<file path="src/rtl/simple_fifo_wr_arbiter.sv">
// Round-robin write arbiter: grants one producer at a time for a burst of up
// to MAX_BURST beats and steers its data onto a shared FIFO's write port.
module simple_fifo_wr_arbiter #(
  parameter int NUM_REQ   = 4,
  parameter int WIDTH     = 256,
  parameter int MAX_BURST = 4,
  localparam int IDW      = $clog2(NUM_REQ)
) (
  input  logic                     clk,
  input  logic                     reset,
  input  logic [NUM_REQ-1:0]       req_valid,
  input  logic [NUM_REQ*WIDTH-1:0] req_data,
  output logic [NUM_REQ-1:0]       req_ready,
  output logic                     fifo_we,
  output logic [WIDTH-1:0]         fifo_din,
  input  logic                     fifo_full,
  output logic [IDW-1:0]           grant_id,
  output logic                     busy
);

  localparam int CW = (MAX_BURST > 1) ? $clog2(MAX_BURST) : 1;

  typedef enum logic {IDLE, BURST} state_t;

  state_t         state_q, state_d;
  logic [IDW-1:0] rr_ptr_q, rr_ptr_d;
  logic [IDW-1:0] grant_q, grant_d;
  logic [CW-1:0]  burst_cnt_q, burst_cnt_d;

  logic [IDW-1:0] pick;
  logic [IDW-1:0] idx;
  logic           found;
  logic           beat;
  logic [IDW-1:0] rr_after;

  always_ff @(posedge clk) begin
    if (!reset) begin
      state_q     <= IDLE;
      rr_ptr_q    <= '0;
      grant_q     <= '0;
      burst_cnt_q <= '0;
    end else begin
      state_q     <= state_d;
      rr_ptr_q    <= rr_ptr_d;
      grant_q     <= grant_d;
      burst_cnt_q <= burst_cnt_d;
    end
  end

  // First valid requester at or above rr_ptr, wrapping around.
  always_comb begin
    pick  = '0;
    idx   = '0;
    found = 1'b0;
    for (int i = 0; i < NUM_REQ; i++) begin
      idx = IDW'((int'(rr_ptr_q) + i) % NUM_REQ);
      if (!found && req_valid[idx]) begin
        found = 1'b1;
        pick  = idx;
      end
    end
  end

  assign rr_after = IDW'((int'(grant_q) + 1) % NUM_REQ);

  always_comb begin
    state_d     = state_q;
    rr_ptr_d    = rr_ptr_q;
    grant_d     = grant_q;
    burst_cnt_d = burst_cnt_q;
    req_ready   = '0;
    fifo_we     = 1'b0;
    beat        = 1'b0;
    case (state_q)
      IDLE: begin
        if (found) begin
          grant_d     = pick;
          burst_cnt_d = '0;
          state_d     = BURST;
        end
      end
      BURST: begin
        beat = req_valid[grant_q] & ~fifo_full;
        if (!req_valid[grant_q]) begin
          state_d  = IDLE;
          rr_ptr_d = rr_after;
        end else if (beat) begin
          req_ready[grant_q] = 1'b1;
          fifo_we            = 1'b1;
          if (burst_cnt_q == CW'(MAX_BURST - 1)) begin
            state_d  = IDLE;
            rr_ptr_d = rr_after;
          end else begin
            burst_cnt_d = burst_cnt_q + 1'b1;
          end
        end
      end
      default: state_d = IDLE;
    endcase
    // No handshake may escape while reset is held, even mid-burst.
    if (!reset) begin
      req_ready = '0;
      fifo_we   = 1'b0;
    end
  end

  assign fifo_din = req_data[int'(grant_q)*WIDTH +: WIDTH];
  assign grant_id = grant_q;
  assign busy     = (state_q == BURST);

endmodule

</file>
<file path="config.mk">
export PLATFORM = asap7
export DESIGN_NAME = simple_fifo_wr_arbiter
export DESIGN_NICKNAME = d
export VERILOG_FILES = /design/src/rtl/simple_fifo_wr_arbiter.sv
export SDC_FILE = /design/constraint.sdc
export NUM_CORES = 1
export LEC_CHECK = 0
export ABC_CLOCK_PERIOD_IN_PS = 430
export BUFFER_PORTS_ARGS = -buffer_cell BUFx2_ASAP7_75t_R
export CAP_MARGIN = 20
export CORE_AREA = 1 1 43 43.2
export CORNER = TC
export DETAILED_ROUTE_END_ITERATION = 12
export DIE_AREA = 0 0 44 44.2
export PLACE_DENSITY = 0.38
export REMOVE_ABC_BUFFERS = 1
export SLEW_MARGIN = 40
export SYNTH_ARGS = -nofsm -noshare
export SYNTH_HDL_FRONTEND = slang
export SYNTH_SLANG_ARGS = --single-unit
</file>
<file path="constraint.sdc">
# times in ps, capacitances in fF
create_clock -name clk -period 430 [get_ports clk]
set_input_delay 43 -clock clk [delete_from_list [all_inputs] [get_ports clk]]
set_output_delay 43 -clock clk [all_outputs]
set_load 5 [all_outputs]
</file>
---- Yosys cells after proc, flatten, opt, wreduce, memory -nomap -nowiden ----
Index checks and enable logic that the tools add are counted.
word-level totals
  register bits ........................... 7
  output and inout bits ................... 264
  logic and storage cells ................. 77
cells by class
  muxes and demuxes ....................... 41
  reductions and logical operators ........ 10
  shifts and indexed selects .............. 1
  order comparisons ....................... 6
  equal/unequal tests ..................... 7
  add/subtract/negate cells ............... 5
  bitwise operators ....................... 3
operator list
  cell                  count
  $shiftx 1024x11->256  1
  $mux 2                11
  $mux 1                18
  $mux 4                4
  $lt 2x3->1 const B    5
  $bmux 1 s2            5
  $ne 2x1->1 const B    4
  $add 2x1->2 const B   3
  $add 2x2->2 const B   2
  $logic_and 1x1->1     4
  $ne 2x2->1 const B    2
  $pmux 2 s2            1
  $reduce_and 4->1      1
  $logic_not 1->1       3
  $reduce_and 3->1      1
  $demux 1 s2           1
  $eq 2x2->1 const B    1
  $ge 2x1->1 const B    1
  $not 1->1             2
  $pmux 1 s2            1
  $reduce_and 2->1      1
  $and 1x1->1           1

---- Logic depth before layout (Yosys ltp) ----
Gate-level depths: netlist of run 1.
  depth in word-level cells ............... 14
  gate-level depth with buffers ........... 6
  depth with buffers taken out ............ 5

---- Worst setup path after synthesis of run 1 ----
Ideal clock, no wire load.
  path kind ............................... register -> output
  from .................................... register grant_q[1] (netlist: grant_id[1])
  to ...................................... output req_ready[0]
  data arrival time ....................... 244.6 ps
  path slack .............................. 142.4 ps
  stages on the path, launching flop included .. 7
  cells stage by stage .................... DFFHQNx1 > BUFx6f > AND2x4 > AO211x2 > AND4x2 > AND2x4 > AND3x2
between the ends
  word-level cells in the longest chain between the ends .. 8
  elaborated cells on any way between the ends .. 12
  those cells by class .................... order compare: 2; mux: 8; bitwise: 1; reduce/logical: 1
RTL lines
  what                                                                   RTL line  RTL
  start: declaration                                                     27        logic [IDW-1:0] grant_q, grant_d;
  start signal: assignment                                               45        grant_q <= grant_d;
  $lt 2x3->1 (implied by the code) / $ge 2x1->1 (equally long branches)  88        req_ready[grant_q] = 1'b1;
  $logic_and 1x1->1 (implied by the code)                                88
  $mux 1 (implied by the code)                                           88
  $demux 1 s2                                                            88
  $mux 4                                                                 87        end else if (beat) begin
  $mux 4 *                                                               84        if (!req_valid[grant_q]) begin
  $mux 4 *                                                               74        case (state_q)
  $mux 4 *                                                               101       if (!reset) begin
  end: declaration                                                       13        output logic [NUM_REQ-1:0] req_ready,
Every way passes the cells marked *; elsewhere a longest branch is shown, timed or not. The select of a mux whose other input is x is not followed.

---- Final worst setup path of run 1 ----
  from .................................... register grant_q[1] (netlist: grant_id[1])
  to ...................................... output fifo_din[239]
between the ends
  word-level cells in the longest chain between the ends .. 1
RTL lines
  what                  RTL line  RTL
  $shiftx 1024x11->256  107       assign fifo_din = req_data[int'(grant_q)*WIDTH +: WIDTH];
  end: declaration      15        output logic [WIDTH-1:0] fifo_din,
No other way between the ends.

==> run summary, run 1 <==
The leakage power summed over all cells is 236 nW. The worst hold margin came out at 33.0 ps. Clock skew on the completed layout was measured at 1.18 ps. In the routed layout, each cell is associated on average with a via count of 6.93. The standard cell core area is 0.00177 mm^2. The congestion estimate from routability-driven global placement came to 0.638. The min-delay analysis places its worst path in the category input pin to flip-flop.

The final count of pins violating max slew came out at 0. The dominant synthesized flop cell is DFFHQNx1_ASAP7_75t_R. STA classifies the critical path startpoint as a flip-flop. The fraction of layout cells with a size suffix above 1 is 81.4%. After filler insertion, the fill cell instance count of the layout stands at 7,959. The number of cells in the finished layout apart from fillers is 3,334. The total chip power is 1.57 mW. The sequential area share after synthesis came out at 1.29%. The remaining global-route overflow came out at 0. The number of H-tree levels came out at 1. The setup-violating endpoint count in the final report is 0. The vertical extent of the die came out at 44.2 um. The gate count of the mapped netlist is 1,767. After detailed routing, the number of remaining DRC violations is 0.

The worst setup slack after layout is 14.5 ps. The average cell area after synthesis came out at 0.0895 um^2. Counting flops with an async set or reset pin after synthesis yields a share of 0%. STA puts the critical path data required time at 387 ps.

The M4 track utilization from global routing came out at 10.9%. By area the synthesized netlist is led by AND2x2_ASAP7_75t_R, AO21x1_ASAP7_75t_R, OA21x2_ASAP7_75t_R, OR2x2_ASAP7_75t_R, BUFx2_ASAP7_75t_R. After global routing, the most crowded layer is M2. The post-synthesis sequential element count is 7. The number of nets in the layout came out at 3,975. The worst setup path is of the flip-flop to output pin kind. The number of global-route vias before repair is 21,100.

The final number of hold-violating endpoints is 0. The routed length per placed instance is 5.49 um. 1,295 I/O pins were placed. The layout overhead on the synthesized area came out at 63.6%. The count of synthesis-stage warnings from yosys came out at 1.

The DRC marker count from the first detailed-route iteration is 316. The hold path endpoint is busy. The final critical path time including I/O delays and setup is 415 ps.

The flow ran to the end, and the final reports show no timing, DRC or antenna violations. In this run the critical register-to-register path is captured at burst_cnt_q[0]. The aggregate routed wire length came out at 18,300 um. The slew of the pin with the lowest slew margin is 180 ps. The relative slew slack came out at 43.7%. TritonCTS built the clock tree. The pre-CTS setup slack came out at 51.2 ps.

The synthesized design spends more area on one cell type than any other, namely AND2x2_ASAP7_75t_R. In this run the worst path has a maximum fanout of 44. The starting density of the core came out at 8.94%.

The register area is 2.10 um^2. Global routing used 10.7% of the available tracks. The number of detailed-route iterations in the first pass came out at 4. The commonest cells after synthesis are AND2x2_ASAP7_75t_R, AO21x1_ASAP7_75t_R, OA21x2_ASAP7_75t_R, OR2x2_ASAP7_75t_R, BUFx2_ASAP7_75t_R. The most common cell in the synthesized netlist is AND2x2_ASAP7_75t_R. The via count of the routed design is 23,100. The global routing usage on M2 is 17.8%.

Input and output buffers added on the ports amount to 1,294. The overall die area is 0.00194 mm^2. For the worst-skew pair, the clock arrives at the later sink with an insertion delay of 43 ps.

Once detail routing completed, the nets flagged for antenna violations numbered 0. The worst-case register-to-register setup slack is 155 ps. The number of buffers on the longest clock path came out at 2.

The type of element capturing the critical path is an output pin. The largest voltage drop on the vdd net came out at 1470 uV. In the final layout, the multi-input gates occupy 143 um^2.

The post-synthesis cell type count came out at 27. The number of clock buffers inserted by TritonCTS is 3. The estimated wirelength of the detail-placed design is 16,500 um. The critical path data arrival time came out at 372 ps. The floorplan row count came out at 156. The clock input transition at the sequential cells of the worst setup and hold paths came out at 11 ps. Setup repair after global routing left no endpoint under its margin. For this design the ratio of total power to cell area is 6070 mW/mm^2. The post-route clock period utilization came out at 96.6%. The startpoint of the worst register-to-register path is grant_id[1]. Summed over its instances, the top area cell type makes up 28.4% of the synthesized netlist area. The post-placement cell count came out at 3,325.

The worst hold path stage count came out at 2. From left edge to right edge, the die measures 44 um. The clock net in this run drives a total of 7 sinks. The tree is rooted in a BUFx8_ASAP7_75t_R. The hold path startpoint is reset. The total inserted antenna cells came out at 0. The cell area after technology mapping came out at 158 um^2. The tool flagged a number of max-cap violations equal to 0. For this run, the top clock speed supported by timing is 2.41 GHz. Counting cells, the worst reg-to-reg path comes to 5. Entering global routing, the biggest net connects 96 pins. The first global-routing pass estimated 22,300 um of wire.

For this run, global-route usage on M3 was measured as 17.7%.
state kept, by name, indices dropped and copies added, names as in the netlist:
name	cells
grant_id	2
rr_ptr_q	2
busy	1
burst_cnt_q	2
power by group:
part / total, mW / internal (mW) / switching (mW)
sequential: 0.0270 / 0.0229 / 0.00412
combinational: 1.50 / 0.741 / 0.758
clock: 0.0431 / 0.0333 / 0.00980
cells by family after synthesis:
group,after synthesis,share of synthesized area [%]
AND/OR/NAND/NOR,792,44.0
AO/OA/AOI/OAI,785,46.3
flip-flops,7,1.29
buffers and inverters,182,8.29
XOR/XNOR,1,0.101
layer usage:
| metal | wire, um | part of all wire (%) | vias to the layer above |
|---|---|---|---|
| M1 | - | - | 8287 |
| M2 | 5460 | 30 | 11800 |
| M3 | 6930 | 38 | 2125 |
| M4 | 3610 | 20 | 816 |
| M5 | 2300 | 13 | 12 |
| M6 | 0 | 0 | 12 |
| M7 | 0 | 0 | - |
final cells by class:
cell class / count / share of cell area (%)
tap: 391 / 4.41
sequential: 7 / 0.812
timing repair buffer: 1343 / 38.8
inverter: 11 / 0.327
multi-input combinational: 1578 / 55.4
clock buffer: 4 / 0.282
worst max-delay path by stage:
stage	start	end	slack, ps	cells past startpoint
6_report	grant_id[1]	fifo_din[239]	15	7
5_1_grt	grant_id[1]	fifo_din[129]	1	7
4_1_cts	grant_id[0]	req_ready[0]	0.8	6
3_5_place_dp	grant_id[0]	req_ready[0]	51	6
3_3_place_gp	grant_id[0]	req_ready[1]	55	6
2_1_floorplan	grant_id[1]	fifo_din[0]	-4004	4
repair_timing:
item                       in CTS  in global routing
gates resized for setup         0                 14
setup buffers                   0                  4
setup endpoints to repair       0                 82
hold endpoints to repair        0                  0
hold buffers                    0                  0
per-stage QoR:
stage	instance area (um^2)	TNS (ps)	utilization (%)
CTS	257	0	14.6
floorplan	145	-1074210	-
detailed placement	257	0	14.5
global route	259	0	14.6
global placement	257	0	14.5
finish	259	0	14.6
critical path, cell delays in order (launching register included):
cell                  delay, ps
DFFHQNx3_ASAP7_75t_R         80
BUFx6f_ASAP7_75t_R           30
BUFx3_ASAP7_75t_R            50
AND2x2_ASAP7_75t_R           43
AO21x1_ASAP7_75t_R           27
OR2x2_ASAP7_75t_R            25
OA21x2_ASAP7_75t_R           17
BUFx2_ASAP7_75t_R            28
cell usage in the layout, fill, tap and decap left out, drive strengths merged, types with 2 or more instances in the layout:
cell and count:
AND2 516, AND3 7, AND4 2, AO21 513
AO211 2, AO32 3, BUF 1347, DFFHQN 7
INV 10, NAND2 5, NOR2 2, OA21 259
OA211 4, OR2 257, OR3 2
No activity file was read; power rests on OpenSTA's default activity.
==> run 2: changes to the inputs <==
Settings changed: CTS_BUF_LIST from default to BUFx16f_ASAP7_75t_R, REMOVE_ABC_BUFFERS 1 to default.
==> run 2 against run 1 <==
Non-clock buffer count is 1 lower. Clock power rose by 40%. Clock skew is 0.33 ps lower. Register-to-register slack better by 2 ps. Critical path type unchanged. Largest power group unchanged.
==> run summary, run 2 (same netlist as run 1, synthesis figures left out) <==
The count of filler cells inserted in the layout came out at 7,954. The worst path uses 97.4% of the clock period. In this run, placement finished with an instance count of 3,325. The standard cell core area came out at 0.00177 mm^2. The die extent in x is 44 um. The starting density of the core came out at 8.94%. Traced cell by cell, the critical path runs through BUFx6f, BUFx3, AND2x2, AO21x1, OR2x2, OA21x2, BUFx2. Setup repair after global routing left no endpoint under its margin. STA classifies the critical path startpoint as a flip-flop.

The final count of pins violating max slew is 0. The count of max-cap constraint violations came out at 0. The worst setup path is captured at an output pin. The layout overhead on the synthesized area is 64.3%. The number of global-route vias before repair is 21,400. The largest voltage drop on the vdd net came out at 1690 uV.

Across all layers, the routed design uses 22,900 vias. At the worst endpoint, the required time is 387 ps. Leaving out fill and tap cells, the most frequent cells in the layout are BUFx2_ASAP7_75t_R, AO21x1_ASAP7_75t_R, AND2x2_ASAP7_75t_R. The aggregate routed wire length is 17,700 um. The dominant delay contributor by cell family on the critical path is buffers and inverters. At the end of the flow, the number of nets in the layout was 3,974. The slew of the pin with the lowest slew margin is 175 ps. The net count after synthesis came out at 2,798. The worst pin sits at a relative slew slack of 45.3%.

Routability-driven placement finished with a final weighted congestion of 0.639. TritonCTS built the clock tree. The longest clock path from root to sink contains 2 buffers. The number of H-tree levels is 1. The largest fanout on the critical path came out at 68. The die covers 0.00194 mm^2. The ratio of routed vias to standard cells is 6.87. After clock tree synthesis, the clock-pin slew on the worst setup and hold paths is 7 ps. The fraction of layout cells with a size suffix above 1 came out at 81.4%. The leakage power summed over all cells is 238 nW. Clock tree synthesis found a total of 7 sinks.

The number of port buffers is 1,294. Hold is met by 41.6 ps. Setup violations remaining at the end of the flow were counted as 0. The vertical extent of the die came out at 44.2 um. In this run the worst hold path is classified as input pin to flip-flop.

For the worst setup path, the data arrival time is 376 ps. For the worst-skew pair, the clock arrives at the later sink with an insertion delay of 38 ps. The remaining number of nets flagged by the antenna check after routing is 0. The total inserted antenna cells is 0. The design draws 1.59 mW. The tree is rooted in a BUFx16f_ASAP7_75t_R. The commonest non-fill, non-tap cell in the layout is BUFx2_ASAP7_75t_R. The first-pass GRT wire length is 21,700 um. Entering global routing, the biggest net connects 84 pins. On the final layout, the worst clock skew is 0.853 ps. The number of cells in the finished layout apart from fillers came out at 3,333. Among all stages on the critical path, the largest delay is contributed by DFFHQNx3_ASAP7_75t_R.

The remaining global-route overflow came out at 0. The overall track demand over capacity in global routing is 10.4%. The critical path contains buffers and inverters numbering 3 combined. The DRC violation count after routing came out at 0. After detailed routing, the average wire length per cell comes to 5.31 um. Dividing total power by cell area gives a power density of 6120 mW/mm^2. The first TritonRoute pass finished after 4 iterations.

The final number of hold-violating endpoints was 0. The first routing iteration left 312 violations. The floorplan row count is 156. The estimated wirelength of the detail-placed design is 16,100 um. The number of top-level pins came out at 1,295. The summed negative setup slack over all endpoints is 0 ps. The maximum clock rate came out at 2.39 GHz. The worst stage delay on the critical path is 79 ps.

TritonCTS created 3 clock buffers. The final critical path time including I/O delays and setup is 419 ps. The critical path in this run is classified as flip-flop to output pin. The run finished with clean final reports.
## run 2: cell count changes in the layout (fill, tap and decap cells not counted), moves of 2 or more
cell,previous run,this run
AND2x2_ASAP7_75t_R,509,502
AND2x4_ASAP7_75t_R,7,14
BUFx16f_ASAP7_75t_R,1,4
BUFx24_ASAP7_75t_R,0,2
BUFx3_ASAP7_75t_R,26,24
BUFx8_ASAP7_75t_R,4,1
## run 2: worst paths after layout
path,startpoint,endpoint,slack [ps],depth (start not counted)
setup / recovery,grant_id[1],fifo_din[247],11,7
setup reg to reg,grant_id[1],burst_cnt_q[0],157,5
hold / removal,reset,busy,42,2
hold reg to reg,burst_cnt_q[0],burst_cnt_q[0],68,1
## run 2: stage by stage
step	util (%)	area (um^2)	setup slack (ps)
after detailed placement	14.5	257	53.4
after global placement	14.5	257	55.1
after CTS	14.6	258	4.93
after global routing	14.7	260	0.00397
final	14.7	260	11.4
after floorplan	-	158	142
## run 2: area by class of cell
cell class	count	area [um^2]	share of cell area, %
Sequential cell	7	2.10	0.808
Clock inverter	1	0.0437	0.0168
Clock buffer	3	0.962	0.371
Tap cell	391	11.4	4.39
Inverter	11	0.627	0.241
Timing Repair Buffer	1342	101	38.9
Multi-Input combinational cell	1578	144	55.3
## run 2: power breakdown
group	total [mW]	internal (mW)	leakage [nW]	switching, mW
logic	1.50	0.747	235	0.754
clock network	0.0603	0.0483	1.56	0.0120
registers	0.0279	0.0230	1.78	0.00486
## run 2: repair_timing
action / 4_1_cts / 5_1_grt
setup buffers: 0 / 1
resized for setup: 0 / 17
endpoints found under the setup margin: 0 / 73
hold endpoints to repair: 0 / 0
hold buffers: 0 / 0
## run 2: layer usage
layer | global-route usage (%) | share of wire (%) | vias up | wire, um
M2 | 18.0 | 31 | 11700 | 5560
M4 | 9.90 | 19 | 843 | 3280
M5 | 7.94 | 14 | 8 | 2420
M7 | 0 | 0 | - | 0
M1 | - | - | 8285 | -
M3 | 16.6 | 36 | 2076 | 6450
M6 | 0 | 0 | 2 | 0
## run 2: worst reg2reg max path, stage delays in order (launching register included)
cell and delay [ps]:
DFFHQNx3_ASAP7_75t_R 79, INVx4_ASAP7_75t_R 40, AO211x2_ASAP7_75t_R 66, AND4x2_ASAP7_75t_R 44, NAND2x1_ASAP7_75t_R 10, AO32x1_ASAP7_75t_R 30
==> run 3: changes to the inputs <==
Settings changed: REMOVE_ABC_BUFFERS from default to 1.
==> run 3 against run 2 <==
The run now ends with negative setup slack unresolved. Clock power up 3.5%. Setup slack got worse by 28 ps. Global-route usage up 0.30 points. Critical path depth stayed put. Register-to-register slack worse by 21 ps. Sequential cell count unchanged. Sequential power up 1%. Count of clock-buffer cells in the layout unchanged. Worst hold slack got worse by 1.0 ps. Final cell count is 0.12% lower. Non-clock buffer count down 4.
==> run summary, run 3 (same netlist as run 1, synthesis figures left out) <==
The vertical extent of the die is 44.2 um. The placed instances occupy a cell area of 257 um^2. The M4 track utilization from global routing came out at 10.9%. The post-route clock period utilization came out at 104%. Counting cells, the worst reg-to-reg path comes to 5. No sink is reached through more buffers than the 2 on the longest clock path. The largest fanout on the critical path is 95.

The checks that failed: negative setup slack. The number of global-route vias before repair is 21,100. The floorplan step set the die width to 44 um. The fraction of layout cells with a size suffix above 1 is 81.4%. The startpoint identified for the worst register-to-register timing path is grant_id[0].

The clock input transition at the sequential cells of the worst setup and hold paths came out at 8 ps. The estimated wirelength of the detail-placed design is 16,500 um. In this run, CTS created clock tree buffers numbering 3. The worst-case register-to-register setup slack came out at 135 ps.

The overall die area is 0.00194 mm^2. The setup-violating endpoint count in the final report came out at 29. The terminus of the critical flop-to-flop path is burst_cnt_q[0]. The number of H-tree levels is 1. The detail route stage leaves a number of antenna-violating nets equal to 0. Port buffering added 1,294 buffers. The top cell types in the final layout, fill and taps aside, are BUFx2_ASAP7_75t_R, AO21x1_ASAP7_75t_R, AND2x2_ASAP7_75t_R. The global routing usage on M2 came out at 17.8%.

The number of top-level pins is 1,295. The number of sinks on the clock net is 7. STA classifies the critical path endpoint as an output pin.

The summed negative setup slack over all endpoints came out at -284 ps. The DRC marker count from the first detailed-route iteration is 344. The final number of hold-violating endpoints was 0. The worst pin sits at a relative slew slack of 43.2%.

The slew of the pin with the lowest slew margin came out at 182 ps. The TritonCTS clock tree is built. After detailed routing, the average wire length per cell comes to 5.47 um. The area of all placed cells without fillers came out at 258 um^2.

The flow ran to the end, but the final reports show violations. The hold path startpoint is reset. The commonest non-fill, non-tap cell in the layout is BUFx2_ASAP7_75t_R. The layer flagged by global routing as most heavily used is M2.

The M3 track demand over resource is 17.7%. The worst setup path category is flip-flop to output pin. The critical path data arrival time came out at 404 ps. Clock tree synthesis selected as its root buffer the cell BUFx16f_ASAP7_75t_R.

The power density over the cells is 6140 mW/mm^2. Setup repair after global routing left no endpoint under its margin. Across all setup checks in the final design, the least slack found is -16.8 ps.

The maximum clock rate came out at 2.24 GHz. The leakage power summed over all cells came out at 235 nW. The worst setup path is launched from a flip-flop. The worst-skew pair later-pin latency came out at 37 ps.

The ratio of routed vias to standard cells is 6.96. The first detailed-routing pass took 4 iterations. The standard cell core area came out at 0.00177 mm^2. The final RePlAce weighted congestion is 0.638. The critical path data required time is 387 ps.

The worst hold path terminates at busy. Relative to the synthesized area, the layout overhead comes to 63.2%. Max-cap violations in this run came to 0. The total of cells resized after clock tree synthesis came out at 0. The remaining global-route overflow is 0. The starting density of the core came out at 8.94%. The final count of pins violating max slew was 0. The worst hold path belongs to the class input pin to flip-flop. The worst hold path stage count is 2. After clock tree synthesis, the setup repair step added 0 buffers. The final critical path time including I/O delays and setup came out at 447 ps. The aggregate routed wire length is 18,200 um. The largest voltage drop on the vdd net came out at 1860 uV. The total inserted antenna cells came out at 0. The hold buffer count at cts is 0.

The largest net degree at the start of global routing is 96. The number of nets in the layout came out at 3,970. For this run, design rule violations remaining after detail routing come to 0. The via count of the routed design is 23,200. The worst clock skew came out at 1.32 ps. The floorplan row count came out at 156.

The first-pass GRT wire length is 22,300 um. The overall track demand over capacity in global routing came out at 10.7%.
==> run 3: cell types whose count changed in the layout (fill, tap and decap cells not counted) <==
cell | previous run | this run
AND2x2_ASAP7_75t_R | 502 | 509
INVx2_ASAP7_75t_R | 0 | 1
BUFx16f_ASAP7_75t_R | 4 | 3
BUFx12f_ASAP7_75t_R | 1 | 2
BUFx24_ASAP7_75t_R | 2 | 0
AND2x4_ASAP7_75t_R | 14 | 7
BUFx10_ASAP7_75t_R | 2 | 1
INVx1_ASAP7_75t_R | 10 | 9
BUFx8_ASAP7_75t_R | 1 | 0
==> run 3: cell type report <==
cell class / instances / area (um^2)
clock buffer: 3 / 0.962
fill: 7950 / 1510
clock inverter: 1 / 0.0583
multi-input combinational: 1578 / 143
tap: 391 / 11.4
inverter: 11 / 0.627
sequential: 7 / 2.10
timing repair buffer: 1338 / 99.6
==> run 3: how the worst max path moves through the flow <==
| stage | start | end | slack (ps) | cells after the start |
|---|---|---|---|---|
| floorplan | grant_id[1] | fifo_din[0] | -4004 | 4 |
| global placement | grant_id[0] | req_ready[1] | 55 | 6 |
| detailed placement | grant_id[0] | req_ready[0] | 51 | 6 |
| CTS | grant_id[0] | req_ready[0] | 7 | 6 |
| global route | grant_id[0] | req_ready[1] | 2 | 6 |
| finish | grant_id[1] | fifo_din[174] | -17 | 7 |
==> run 3: through the flow <==
step / util [%] / hold WS [ps] / total power, mW / std cells / setup slack, ps
6_report: 14.6 / 40.6 / 1.58 / 3329 / -16.8
5_1_grt: 14.6 / 41.5 / 1.65 / 3329 / 1.99
4_1_cts: 14.6 / 37.1 / 1.60 / 3329 / 7.40
3_5_place_dp: 14.5 / 67.3 / 1.53 / 3325 / 51.2
3_3_place_gp: 14.5 / 67.4 / 1.53 / 3325 / 55.0
2_1_floorplan: - / 46.1 / 1.20 / 1596 / -4004
==> run 3: metal layers <==
layer / vias to the layer above / wire (um)
M1: 8277 / -
M2: 11900 / 5460
M3: 2151 / 6860
M4: 826 / 3600
M5: 12 / 2300
M6: 12 / 0
M7: - / 0
==> run 3: report_power, final <==
part	internal [mW]	total (mW)	switching, mW
Sequential	0.0230	0.0283	0.00529
Clock	0.0486	0.0624	0.0138
Combinational	0.738	1.49	0.754
Total	0.810	1.58	0.773
==> run 3: worst max-delay path: stages, from the launching register on <==
cell and delay (ps):
DFFHQNx3_ASAP7_75t_R 77, BUFx6f_ASAP7_75t_R 31, BUFx12f_ASAP7_75t_R 39, AND2x2_ASAP7_75t_R 58, AO21x1_ASAP7_75t_R 23, OR2x2_ASAP7_75t_R 22, OA21x2_ASAP7_75t_R 17, BUFx2_ASAP7_75t_R 28
